$ cat config.mk
export PLATFORM = asap7
export DESIGN_NAME = execute_and_writeback
export DESIGN_NICKNAME = d
export VERILOG_FILES = /design/src/rtl/execute_and_writeback_pkg.sv /design/src/rtl/execute_and_writeback_alu16.sv /design/src/rtl/execute_and_writeback.sv
export SDC_FILE = /design/constraint.sdc
export NUM_CORES = 1
export LEC_CHECK = 0
export BUFFER_PORTS_ARGS = -buffer_cell BUFx2_ASAP7_75t_R
export CORE_MARGIN = 1
export CORE_UTILIZATION = 43
export CORNER = BC
export DETAILED_ROUTE_END_ITERATION = 6
export GPL_ROUTABILITY_DRIVEN = 0
export GPL_TIMING_DRIVEN = 0
export PLACE_DENSITY = 0.62
export SLEW_MARGIN = 15
export SYNTH_ARGS = -nofsm -noshare
export SYNTH_HDL_FRONTEND = slang
export SYNTH_SLANG_ARGS = --single-unit
$ cat constraint.sdc
# times in ps, capacitances in fF
create_clock -name clk -period 310 [get_ports clk]
set_input_delay 0 -clock clk [delete_from_list [all_inputs] [get_ports clk]]
set_output_delay 0 -clock clk [all_outputs]
set_load 10 [all_outputs]
$ cat src/rtl/execute_and_writeback_pkg.sv
// Shared definitions for the execute/writeback stage: opcodes, FSM states,
// flag bit positions and operand-usage decode helpers.
package execute_and_writeback_pkg;

    typedef enum logic [3:0] {
        OP_NOP   = 4'h0,
        OP_ADD   = 4'h1,
        OP_SUB   = 4'h2,
        OP_AND   = 4'h3,
        OP_OR    = 4'h4,
        OP_XOR   = 4'h5,
        OP_NOT   = 4'h6,
        OP_SLL   = 4'h7,
        OP_SRL   = 4'h8,
        OP_SRA   = 4'h9,
        OP_RSV0  = 4'hA,
        OP_RSV1  = 4'hB,
        OP_RSV2  = 4'hC,
        OP_RSV3  = 4'hD,
        OP_LOAD  = 4'hE,
        OP_STORE = 4'hF
    } opcode_e;

    typedef enum logic {
        IDLE = 1'b0,
        MEM  = 1'b1
    } state_e;

    localparam int unsigned FLAG_ZERO  = 0;
    localparam int unsigned FLAG_CARRY = 1;
    localparam int unsigned FLAG_NEG   = 2;

    function automatic logic isAluOp(input opcode_e op);
        return (op >= OP_ADD) && (op <= OP_SRA);
    endfunction

    function automatic logic readsSrc1(input opcode_e op);
        return isAluOp(op) || (op == OP_STORE);
    endfunction

    function automatic logic readsSrc2(input opcode_e op);
        return isAluOp(op) && (op != OP_NOT);
    endfunction

endpackage

$ cat src/rtl/execute_and_writeback_alu16.sv
// Combinational ALU: opcode/src1/src2 -> result and carry (carry out of ADD,
// borrow of SUB, zero otherwise).
module alu16
    import execute_and_writeback_pkg::*;
#(
    parameter int unsigned DATA_W = 16
) (
    input  opcode_e           opcode,
    input  logic [DATA_W-1:0] src1,
    input  logic [DATA_W-1:0] src2,
    output logic [DATA_W-1:0] result,
    output logic              carry
);

    always_comb begin
        result = '0;
        carry  = 1'b0;
        case (opcode)
            OP_ADD: {carry, result} = {1'b0, src1} + {1'b0, src2};
            OP_SUB: begin
                result = src1 - src2;
                carry  = (src1 < src2);
            end
            OP_AND: result = src1 & src2;
            OP_OR:  result = src1 | src2;
            OP_XOR: result = src1 ^ src2;
            OP_NOT: result = ~src1;
            OP_SLL: result = src1 << src2[3:0];
            OP_SRL: result = src1 >> src2[3:0];
            OP_SRA: result = $signed(src1) >>> src2[3:0];
            default: begin
                result = '0;
                carry  = 1'b0;
            end
        endcase
    end

endmodule

$ cat src/rtl/execute_and_writeback.sv
// Execute/writeback stage: single-cycle ALU ops, req/ack LOAD/STORE with
// timeout, operand-hazard stall and register-file writeback.
module execute_and_writeback
    import execute_and_writeback_pkg::*;
#(
    parameter int unsigned DATA_W      = 16,
    parameter int unsigned ADDR_W      = 8,
    parameter int unsigned MEM_TIMEOUT = 15
) (
    input  logic              clk,
    input  logic              rst,
    input  logic [3:0]        opcode,
    input  logic [3:0]        destReg,
    input  logic [DATA_W-1:0] srcVal1,
    input  logic [DATA_W-1:0] srcVal2,
    input  logic [ADDR_W-1:0] memAddr,
    input  logic              used1,
    input  logic              used2,
    output logic              stall,
    output logic              wb_en,
    output logic [3:0]        wb_reg,
    output logic [DATA_W-1:0] wb_data,
    output logic              mem_req,
    output logic              mem_we,
    output logic [ADDR_W-1:0] mem_addr,
    output logic [DATA_W-1:0] mem_wdata,
    input  logic [DATA_W-1:0] mem_rdata,
    input  logic              mem_ack,
    output logic [2:0]        flags,
    output logic              mem_err
);

    state_e            state, nextState;
    opcode_e           op;
    logic              hazard, isMem, accept, memFinish, memTimeout;
    logic              memDone;
    logic [7:0]        timeoutCnt;
    logic [3:0]        pendReg;
    logic [DATA_W-1:0] aluResult;
    logic              aluCarry;

    assign op     = opcode_e'(opcode);
    assign hazard = (readsSrc1(op) && used1) || (readsSrc2(op) && used2);
    assign isMem  = (op == OP_LOAD) || (op == OP_STORE);

    alu16 #(.DATA_W(DATA_W)) u_alu (
        .opcode (op),
        .src1   (srcVal1),
        .src2   (srcVal2),
        .result (aluResult),
        .carry  (aluCarry)
    );

    always_ff @(posedge clk or negedge rst) begin
        if (!rst) state <= IDLE;
        else      state <= nextState;
    end

    // Decode holds the memory op while stalled, so the cycle right after MEM
    // still presents that stale op; memDone keeps it from being re-issued.
    always_comb begin
        nextState  = state;
        stall      = 1'b0;
        accept     = 1'b0;
        memFinish  = 1'b0;
        memTimeout = 1'b0;
        case (state)
            IDLE: begin
                if (!memDone) begin
                    if (hazard) begin
                        stall = 1'b1;
                    end else begin
                        accept = 1'b1;
                        if (isMem) begin
                            stall     = 1'b1;
                            nextState = MEM;
                        end
                    end
                end
            end
            MEM: begin
                stall = 1'b1;
                if (mem_ack) begin
                    memFinish = 1'b1;
                    nextState = IDLE;
                end else if (timeoutCnt == 8'(MEM_TIMEOUT - 1)) begin
                    memTimeout = 1'b1;
                    nextState  = IDLE;
                end
            end
            default: nextState = IDLE;
        endcase
        if (!rst) stall = 1'b0;
    end

    always_ff @(posedge clk or negedge rst) begin
        if (!rst) begin
            wb_en      <= 1'b0;
            wb_reg     <= '0;
            wb_data    <= '0;
            flags      <= '0;
            mem_req    <= 1'b0;
            mem_we     <= 1'b0;
            mem_addr   <= '0;
            mem_wdata  <= '0;
            mem_err    <= 1'b0;
            memDone    <= 1'b0;
            timeoutCnt <= '0;
            pendReg    <= '0;
        end else begin
            wb_en   <= 1'b0;
            memDone <= 1'b0;
            if (accept && isAluOp(op)) begin
                wb_en            <= 1'b1;
                wb_reg           <= destReg;
                wb_data          <= aluResult;
                flags[FLAG_NEG]  <= aluResult[DATA_W-1];
                flags[FLAG_CARRY] <= aluCarry;
                flags[FLAG_ZERO] <= (aluResult == '0);
            end
            if (accept && isMem) begin
                mem_req    <= 1'b1;
                mem_we     <= (op == OP_STORE);
                mem_addr   <= memAddr;
                mem_wdata  <= srcVal1;
                pendReg    <= destReg;
                timeoutCnt <= '0;
            end
            if (state == MEM && !memFinish && !memTimeout)
                timeoutCnt <= timeoutCnt + 8'd1;
            if (memFinish) begin
                mem_req <= 1'b0;
                memDone <= 1'b1;
                if (!mem_we) begin
                    wb_en   <= 1'b1;
                    wb_reg  <= pendReg;
                    wb_data <= mem_rdata;
                end
            end
            if (memTimeout) begin
                mem_req <= 1'b0;
                memDone <= 1'b1;
                mem_err <= 1'b1;
            end
        end
    end

endmodule

==> out/qor.csv, run 1 <==
stage,metric,value,unit
synth,syn_area,115,sq um
synth,synth_top_area_cell,DFFASRHQNx1,
place,pre_cts_ws,-37.2,ps
power_and_ir_drop,power.internal,0.000882,W
grt,grt_pass1_wl,5450,um
drt,vias_per_cell,7.84,
clock_tree,clkTransAtPathRegs,20,ps
sta,final_max_slew_viol_count,0,
final_layout,fill_cells,1523,
synth,synthCells,994,
clock_tree,cts_tree,done,
clock_tree,cts_buffers,9,
place,hpwl,2830,um
clock_tree,cts-root-buf,BUFx4,
grt,m4_usage,0.0377,
synth,synth_compound_area_frac,0.347,
floorplan,die_area,338,sq um
critical_path,startpoint,srcVal1[0],
power_and_ir_drop,p_sw,0.000798,W
power_and_ir_drop,vdd_drop_max,0.00646,V
grt,grt_pass1_vias,9710,
drt,avgRoutedWirePerCell,2.58,um
drt,first_pass_iters,4,
critical_path,worstSetupStartpointType,input port,
sta,finalHoldViolCount,6,
sta,fmax,3330,MHz
grt,grt_usage,0.127,
power_and_ir_drop,power.density,12000,mW/mm^2
power_and_ir_drop,power_frac_comb,0.586,
sta,tightest_slew,241,ps
drt,dr_wl_m3,1730,um
critical_path,timing.rr.start,state,
synth,synthFlopType,DFFASRHQNx1,
drt,drc,0,
synth,seq_area_frac_synth,0.214,
floorplan,dieWidth,18.4,um
synth,avgSynthCellArea,0.116,sq um
synth,synth_comb_area_leader,compound AO/OA/AOI/OAI gates,
floorplan,initial_core_util,0.437,
drt,wl_m4,498,um
grt,globalRouteOverflowTotal,0,
final_layout,final_nets,1365,
power_and_ir_drop,switching_share,0.475,
final_layout,top_regs,"mem_wdata (16), wb_data (16)",
grt,m2_usage,0.311,
synth,synthTopCellsByCount,"123 x INVx1, 96 x AO21x1, 65 x DFFASRHQNx1",
floorplan,die_y,18.4,um
floorplan,num_rows,60,
sta,whs,-4.29,ps
clock_tree,post_cts_resized,0,
place,io_buffers,105,
sta,rsz0062_at_grt,false,
power_and_ir_drop,finalPower,0.00168,W
drt,wl_m2,1340,um
sta,relSlewSlack,0.247,
drt,vias,11100,
synth,synthDistinctLibCells,51,
worst_hold_path,hold_class,in2async,
grt,use_m3,0.247,
final_layout,drive_above_1_share,0.459,
grt,top_usage_layer,M2,
sta,worst_clock_skew,3.85,ps
drt,wl,3660,um
floorplan,coreArea,264,sq um
clock_tree,clkSinkCount,65,
final_layout,area_growth_syn_to_layout,21.8,%
run,max_cap_viol_count,0,
synth,synth_xor_xnor_area_share,0.0417,
synth,ys_warn_count,1,
critical_path,required,344,ps
sta,finalSetupViolations,0,
status,status,"finished, violations left",
critical_path,path_class,in2reg,
power_and_ir_drop,leakagePower,80.7,nW
floorplan,ioPinCount,121,
final_layout,design_area,141,sq um
final_layout,diodes,0,
clock_tree,h-tree-depth,3,
grt,grt_max_degree,67,
place,place_area,130,sq um
clock_tree,cts_setup_buffers,0,
status,violations,hold timing,
power_and_ir_drop,pwr-share-clk,0.144,
clock_tree,clk_latency,50,ps
critical_path,arrival,334,ps
synth,async_reset_ff_frac,1.00,
sta,fin_ws,10.1,ps
critical_path,critPathMaxFanout,10,
synth,post_synth_and_or_nand_nor_area_fraction,0.260,
synth,synth_area_leaders,"DFFASRHQNx1 21%, AO21x1 7.3%, OA21x2 5.2%",
clock_tree,cts.path.max_buffers,2,
drt,antenna_left,0,
drt,drt_iter0_drc,280,
synth,synth_top_area_share,0.214,
critical_path,worstSetupEndpointType,flip-flop,
synth,synth_most_common_cell,INVx1,
sta,period_minus_slack,300,ps
synth,synthAdderAreaFrac,0.0320,
power_and_ir_drop,seqPwrFrac,0.270,
critical_path,r2r_setup_slack,69,ps
sta,fin_crit_sh,0.967,
synth,ys_seq_elements,65,
routing by layer:
metal,part of all wire,up-vias
M1,-,4053
M2,0.37,6036
M3,0.47,940
M4,0.14,91
M5,0.024,6
M6,0.00082,0
M7,0,-
power by group through the flow:
stage	clock network [W]	logic [W]	registers, W
2_1_floorplan	0	0.000762	0.000451
3_3_place_gp	0	0.000933	0.000459
3_5_place_dp	0	0.000935	0.000460
4_1_cts	0.000245	0.000981	0.000453
5_1_grt	0.000253	0.00102	0.000458
6_report	0.000241	0.000985	0.000453
kinds of logic after synthesis:
kind of cell | Yosys count
and+or+nand+nor | 326
buffers and inverters | 207
xor gates and xnor gates | 30
adders and majority gates | 27
other | 1
AOI/OAI and AO/OA | 338
DFF | 65
layout make-up:
class | count | area, sq um | area share
clock buffer | 10 | 1.15 | 0.00820
clock inverter | 6 | 0.773 | 0.00550
inverter | 127 | 5.63 | 0.0400
buffer | 80 | 7.09 | 0.0504
sequential | 65 | 24.6 | 0.175
multi-input combinational | 721 | 78.5 | 0.559
tap | 120 | 3.50 | 0.0249
tie | 65 | 2.84 | 0.0202
timing repair buffer | 225 | 16.4 | 0.117
placed cells by master, fill, tap and decap left out, types with 22 or more instances in the layout:
| cell type | Yosys | layout |
|---|---|---|
| NOR2x1 | 45 | 45 |
| XNOR2x2 | 23 | 23 |
| NAND2x1 | 63 | 62 |
| AND3x1 | 62 | 62 |
| AND2x2 | 49 | 49 |
| AO221x1 | 23 | 23 |
| OA21x2 | 59 | 59 |
| DFFASRHQNx1 | 65 | 65 |
| OA211x2 | 48 | 48 |
| MAJx2 | 25 | 25 |
| BUFx2 | 59 | 283 |
| AO21x1 | 96 | 96 |
| OAI21x1 | 22 | 22 |
| OR3x1 | 36 | 36 |
| OR2x2 | 23 | 23 |
| TIEHIx1 | 1 | 65 |
| INVx1 | 123 | 122 |
stage by stage:
| step | utilization | hold slack, ps | instances | setup TNS [ps] |
|---|---|---|---|---|
| after floorplan | - | -16.9 | 1058 | 0 |
| after CTS | 0.532 | 0.643 | 1419 | 0 |
| after global placement | 0.492 | 13.7 | 1283 | -34.9 |
| after detailed placement | 0.492 | 13.9 | 1283 | -37.2 |
| after global routing | 0.532 | 1.60 | 1419 | 0 |
| final | 0.532 | -4.29 | 1419 | 0 |
what timing repair did:
| item | in CTS | in global routing |
|---|---|---|
| hold buffers | 120 | 0 |
| hold endpoints to repair | 60 | 0 |
| endpoints found under the setup margin | 0 | 0 |
final timing paths:
| check | to | depth (start not counted) |
|---|---|---|
| setup / recovery | flags[0] | 15 |
| hold / removal | timeoutCnt[0] | 2 |
| setup reg to reg | flags[0] | 7 |
| hold reg to reg | mem_err | 1 |
| max in group asynchronous | mem_wdata[2] | 2 |
| min in group clk | mem_err | 5 |
critical path, stage by stage:
cell     delay (ps)
BUFx2            12
BUFx2            25
INVx1            17
NAND2x2          16
INVx2             8
FAx1             37
NAND2x1          14
AO21x1           15
AND4x1           23
AND4x1           29
AND4x1           23
AND5x1           31
AND5x1           30
AND5x1           30
AO32x2           20
Power figures use the tool's default switching activity.
==> inputs of run 2 (changes only) <==
--- a/config.mk
+++ b/config.mk
@@ -12,7 +12,7 @@
 export DETAILED_ROUTE_END_ITERATION = 6
 export GPL_ROUTABILITY_DRIVEN = 0
 export GPL_TIMING_DRIVEN = 0
-export PLACE_DENSITY = 0.62
+export PLACE_DENSITY_LB_ADDON = 0.15
 export SLEW_MARGIN = 15
 export SYNTH_ARGS = -nofsm -noshare
 export SYNTH_HDL_FRONTEND = slang
==> run 2 against run 1 <==
Effect of this change:
- final cell count shrank 0.28%
- sequential cell count is the same
- sequential share of layout area is essentially flat
- critical path depth is the same
- sequential power is essentially flat
- clock skew grew 0.76 ps
- clock-buffer cell count grew 2
- total power grew 1.2%
- fmax shrank 0.27%
- combinational power is essentially flat
- the run now ends clean
- non-clock buffer count shrank 4
- worst hold slack gained 7.0 ps
==> out/qor.csv, run 2 (synthesized netlist as in run 1, its figures left out) <==
stage,metric,value,unit
drt,vias,11000,
sta,fin_crit_sh,0.970,
place,hpwl,2820,um
sta,finalSetupViolations,0,
critical_path,timing.rr.start,state,
final_layout,area_growth_syn_to_layout,21.6,%
drt,vias_per_cell,7.78,
drt,wl,3620,um
drt,drc,0,
critical_path,critPathMaxFanout,10,
place,place_area,130,sq um
clock_tree,h-tree-depth,3,
critical_path,arrival,335,ps
drt,drt_iter0_drc,354,
final_layout,drive_above_1_share,0.457,
grt,grt_usage,0.126,
grt,grt_pass1_vias,9727,
final_layout,design_area,140,sq um
drt,first_pass_iters,6,
sta,relSlewSlack,0.316,
drt,wl_m2,1320,um
critical_path,worstSetupStartpointType,input port,
clock_tree,cts_setup_buffers,0,
final_layout,fill_cells,1524,
status,status,finished clean,
floorplan,dieWidth,18.4,um
worst_hold_path,hp-start,srcVal1[14],
grt,globalRouteOverflowTotal,0,
floorplan,initial_core_util,0.437,
sta,period_minus_slack,301,ps
floorplan,die_area,338,sq um
final_layout,diodes,0,
sta,worst_clock_skew,4.61,ps
sta,tightest_slew,219,ps
critical_path,r2r-end,flags[0],
sta,finalHoldViolCount,0,
critical_path,worstSetupEndpointType,flip-flop,
sta,fin_ws,9.27,ps
final_layout,layout_common_cells,"279 x BUFx2, 122 x INVx1, 96 x AO21x1",
critical_path,path_cells,BUFx2 -> BUFx2 -> INVx1 -> NAND2x2 -> INVx2 -> FAx1 -> NAND2x1 -> AO21x1 -> AND4x1 -> AND4x1 -> AND4x1 -> AND5x1 -> AND5x1 -> AND5x1 -> AO32x2,
worst_hold_path,hold_class,in2reg,
place,io_buffers,105,
clock_tree,cts.path.max_buffers,2,
drt,dr_wl_m3,1700,um
power_and_ir_drop,power.density,12100,mW/mm^2
floorplan,die_y,18.4,um
critical_path,cp_top_family,simple AND/OR/NAND/NOR gates,
drt,antenna_left,0,
final_layout,final_common_cell,BUFx2,
final_layout,final_nets,1361,
place,pre_cts_ws,-38.8,ps
critical_path,r2r_setup_slack,68,ps
clock_tree,cts_buffers,9,
clock_tree,cts_hold_buf,116,
power_and_ir_drop,finalPower,0.00170,W
sta,fmax,3330,MHz
run,max_cap_viol_count,0,
worst_hold_path,hold_end,mem_wdata[14],
critical_path,path_class,in2reg,
worst_hold_path,whs_path_depth,4,
clock_tree,clkTransAtPathRegs,17,ps
grt,grt_pass1_wl,5430,um
critical_path,crit_buf_inv,4,
sta,rsz0062_at_grt,false,
critical_path,required,344,ps
clock_tree,cts_tree,done,
sta,final_max_slew_viol_count,0,
grt,grt_max_degree,67,
clock_tree,post_cts_resized,0,
drt,wl_m4,504,um
critical_path,worst-r2r-cell-count,7,
clock_tree,clk_latency,48,ps
floorplan,coreArea,264,sq um
clock_tree,cts-root-buf,BUFx4,
power_and_ir_drop,leakagePower,80.7,nW
power_and_ir_drop,vdd_drop_max,0.00786,V
critical_path,cp_slowest_cell,FAx1,
floorplan,num_rows,60,
floorplan,ioPinCount,121,
drt,avgRoutedWirePerCell,2.55,um
critical_path,crit_path_max_incr_delay,36,ps
clock_tree,clkSinkCount,65,
final_layout,top_regs,"mem_wdata (16), wb_data (16)",
## run 2: cell types whose count changed in the layout (fill, tap and decap cells not counted), sizes merged
cell	before	now
INV	132	131
BUF	315	313
CKINVDC	1	0
## run 2: stage by stage
stage | hold slack (ps) | std cells | util | setup TNS, ps
final | 2.75 | 1415 | 0.531 | 0
after global routing | 1.05 | 1415 | 0.531 | 0
after CTS | 0.124 | 1415 | 0.531 | 0
after detailed placement | 13.3 | 1283 | 0.492 | -38.8
after global placement | 13.6 | 1283 | 0.492 | -36.0
after floorplan | -16.9 | 1058 | - | 0
## run 2: tightest hold or removal path, stage by stage
cell,delay (ps)
BUFx2,11
BUFx2,21
AND3x1,15
AO21x1,12
## run 2: cell type report
type / instances / area (sq um) / area share
Timing Repair Buffer: 221 / 16.1 / 0.115
Tap cell: 120 / 3.50 / 0.0249
Inverter: 127 / 5.63 / 0.0401
Tie cell: 65 / 2.84 / 0.0203
Clock inverter: 4 / 0.379 / 0.00270
Sequential cell: 65 / 24.6 / 0.176
Clock buffer: 12 / 1.56 / 0.0111
Multi-Input combinational cell: 721 / 78.5 / 0.560
Buffer: 80 / 7.09 / 0.0505
## run 2: report_power, final
part	switching [W]	leakage, nW	internal (W)
clock	0.000129	1.59	0.000136
sequential	0.0000589	7.48	0.000394
combinational	0.000600	71.6	0.000383
## run 2: worst max path at each step
| stage | from | endpoint | slack, ps | depth (start not counted) |
|---|---|---|---|---|
| final | srcVal1[0] | flags[0] | 9 | 15 |
| after detailed placement | srcVal1[0] | flags[0] | -39 | 15 |
| after global placement | srcVal1[0] | flags[0] | -36 | 15 |
| after global routing | srcVal1[0] | flags[0] | 2 | 15 |
| after floorplan | srcVal2[0] | flags[0] | 2 | 15 |
| after CTS | srcVal1[0] | flags[0] | 11 | 15 |
## run 2: metal layers
metal  vias to the layer above  part of all wire  track usage
M7                           -                 0            0
M6                           0                 0            0
M5                           0             0.025       0.0220
M4                          85              0.14       0.0372
M3                         958              0.47        0.247
M2                        5919              0.37        0.309
M1                        4045                 -            -
==> inputs of run 3 (changes only) <==
==> constraint.sdc (replaced) <==
# times in ps, capacitances in fF
create_clock -name clk -period 360 [get_ports clk]
set_input_delay 0 -clock clk [delete_from_list [all_inputs] [get_ports clk]]
set_output_delay 0 -clock clk [all_outputs]
set_load 10 [all_outputs]
==> run 3 against run 2 <==
Effect of this change:
- the flow now finishes with violations (hold timing)
- combinational power is 14% lower
- first-iteration DRC count decreased by 23%
- clock power fell by 14%
- die area unchanged
- critical path depth stayed put
- worst hold slack got worse by 3.2 ps
- sequential share of layout area increased by 0.051 points
- worst setup slack improved by 34 ps
- final cell count increased by 0.14%
- non-clock buffer count grew 2
- wire length grew 0.25%
==> out/qor.csv, run 3 (synthesized netlist as in run 1, its figures left out) <==
stage,metric,value,unit
power_and_ir_drop,pwr-share-clk,0.157,
power_and_ir_drop,vdd_drop_max,0.00552,V
clock_tree,cts-root-buf,BUFx4,
sta,finalHoldViolCount,2,
sta,fin_crit_sh,0.879,
grt,globalRouteOverflowTotal,0,
final_layout,diodes,0,
drt,wl,3620,um
clock_tree,h-tree-depth,3,
power_and_ir_drop,switching_share,0.464,
drt,first_pass_iters,4,
floorplan,die_area,338,sq um
sta,tightest_slew,230,ps
status,status,"finished, violations left",
clock_tree,cts_buffers,9,
floorplan,die_y,18.4,um
final_layout,area_growth_syn_to_layout,21.2,%
power_and_ir_drop,power.internal,0.000784,W
clock_tree,post_cts_resized,0,
sta,worst_clock_skew,4.08,ps
place,hpwl,2830,um
place,dp_cells,1283,
place,place_area,129,sq um
critical_path,worstSetupEndpointType,flip-flop,
grt,grt_pass1_vias,9563,
sta,final_max_slew_viol_count,0,
grt,grt_usage,0.125,
drt,antenna_left,0,
grt,grt_pass1_wl,5350,um
power_and_ir_drop,power_frac_comb,0.577,
worst_hold_path,hold_class,in2async,
power_and_ir_drop,p_sw,0.000679,W
clock_tree,clkTransAtPathRegs,18,ps
sta,whs,-0.425,ps
final_layout,instances_no_fill,1417,
grt,grt_max_degree,67,
power_and_ir_drop,leakagePower,80.2,nW
sta,rsz0062_at_grt,false,
run,max_cap_viol_count,0,
floorplan,coreArea,264,sq um
clock_tree,cts.path.max_buffers,2,
final_layout,top_regs,"mem_wdata (16), wb_data (16)",
final_layout,design_area,140,sq um
critical_path,arrival,350,ps
status,violations,hold timing,
critical_path,startpoint,srcVal2[0],
critical_path,critPathMaxFanout,10,
sta,fmax,3160,MHz
drt,vias_per_cell,7.82,
drt,dr_wl_m3,1720,um
sta,finalSetupViolations,0,
critical_path,worstSetupStartpointType,input port,
sta,relSlewSlack,0.281,
drt,wl_m2,1340,um
drt,wl_m4,485,um
critical_path,timing.rr.start,state,
power_and_ir_drop,finalPower,0.00146,W
floorplan,num_rows,60,
drt,vias,11100,
power_and_ir_drop,power.density,10500,mW/mm^2
drt,avgRoutedWirePerCell,2.56,um
final_layout,drive_above_1_share,0.456,
place,io_buffers,105,
final_layout,final_nets,1363,
clock_tree,clkSinkCount,65,
critical_path,required,394,ps
floorplan,dieWidth,18.4,um
floorplan,ioPinCount,121,
drt,drc,0,
power_and_ir_drop,seqPwrFrac,0.266,
clock_tree,cts_setup_buffers,0,
floorplan,initial_core_util,0.437,
final_layout,layout_common_cells,"282 x BUFx2, 123 x INVx1, 96 x AO21x1",
clock_tree,cts_tree,done,
critical_path,path_class,in2reg,
sta,period_minus_slack,316,ps
clock_tree,clk_latency,49,ps
drt,drt_iter0_drc,274,
final_layout,final_common_cell,BUFx2,
-- run 3: changes by cell type in the layout (fill, tap and decap cells not counted) --
| cell | previous run | this run |
|---|---|---|
| BUFx12f | 4 | 1 |
| BUFx2 | 279 | 282 |
| BUFx3 | 12 | 13 |
| BUFx6f | 2 | 3 |
| INVx1 | 122 | 123 |
| INVx2 | 5 | 4 |
| NAND2x1 | 62 | 63 |
| NAND2x2 | 3 | 2 |
-- run 3: final timing paths --
check                               end  slack, ps  depth (start not counted)
max                            flags[0]         44                         15
min                             mem_err       -0.4                          2
max reg2reg                    flags[0]        119                          7
min reg2reg                     mem_err         38                          1
max in group asynchronous  mem_wdata[1]        310                          2
min in group clk           mem_wdata[0]          2                          4
-- run 3: metal layers --
layer,vias to the layer above,share of wire,global-route usage
M5,2,0.020,0.0207
M6,0,0,0
M2,6024,0.37,0.307
M7,-,0,0
M1,4050,-,-
M3,918,0.47,0.245
M4,94,0.13,0.0349
-- run 3: final cells by class --
cell class	count	area (sq um)
multi-input combinational	721	78.5
sequential	65	24.6
clock buffer	12	1.56
tie	65	2.84
tap	120	3.50
timing repair buffer	223	16.3
clock inverter	4	0.379
fill	1476	124
buffer	80	6.60
inverter	127	5.61
-- run 3: worst max-delay path, stage by stage --
cell and delay [ps]:
BUFx6f 13, BUFx3 23, BUFx2 30, NAND2x1 20, INVx1 12, FAx1 35
NAND2x1 11, AO21x1 15, AND4x1 23, AND4x1 28, AND4x1 23, AND5x1 31
AND5x1 30, AND5x1 30, AO32x2 21
-- run 3: through the flow --
| step | util | setup slack [ps] | TNS, ps |
|---|---|---|---|
| floorplan | - | 30.2 | 0 |
| global placement | 0.490 | 0.534 | 0 |
| CTS | 0.529 | 49.7 | 0 |
| global route | 0.529 | 39.8 | 0 |
| detailed placement | 0.490 | -0.261 | -0.261 |
| finish | 0.529 | 43.6 | 0 |
-- run 3: power by group through the flow --
stage / clock network, W / logic [W] / registers, W
after floorplan: 0 / 0.000653 / 0.000388
after global placement: 0 / 0.000801 / 0.000395
after detailed placement: 0 / 0.000802 / 0.000395
after CTS: 0.000231 / 0.000841 / 0.000389
after global routing: 0.000239 / 0.000870 / 0.000393
final: 0.000229 / 0.000845 / 0.000389
-- run 3: what timing repair did --
item,CTS,global route
endpoints found under the setup margin,0,0
hold endpoints to repair,51,0
hold buffers,118,0
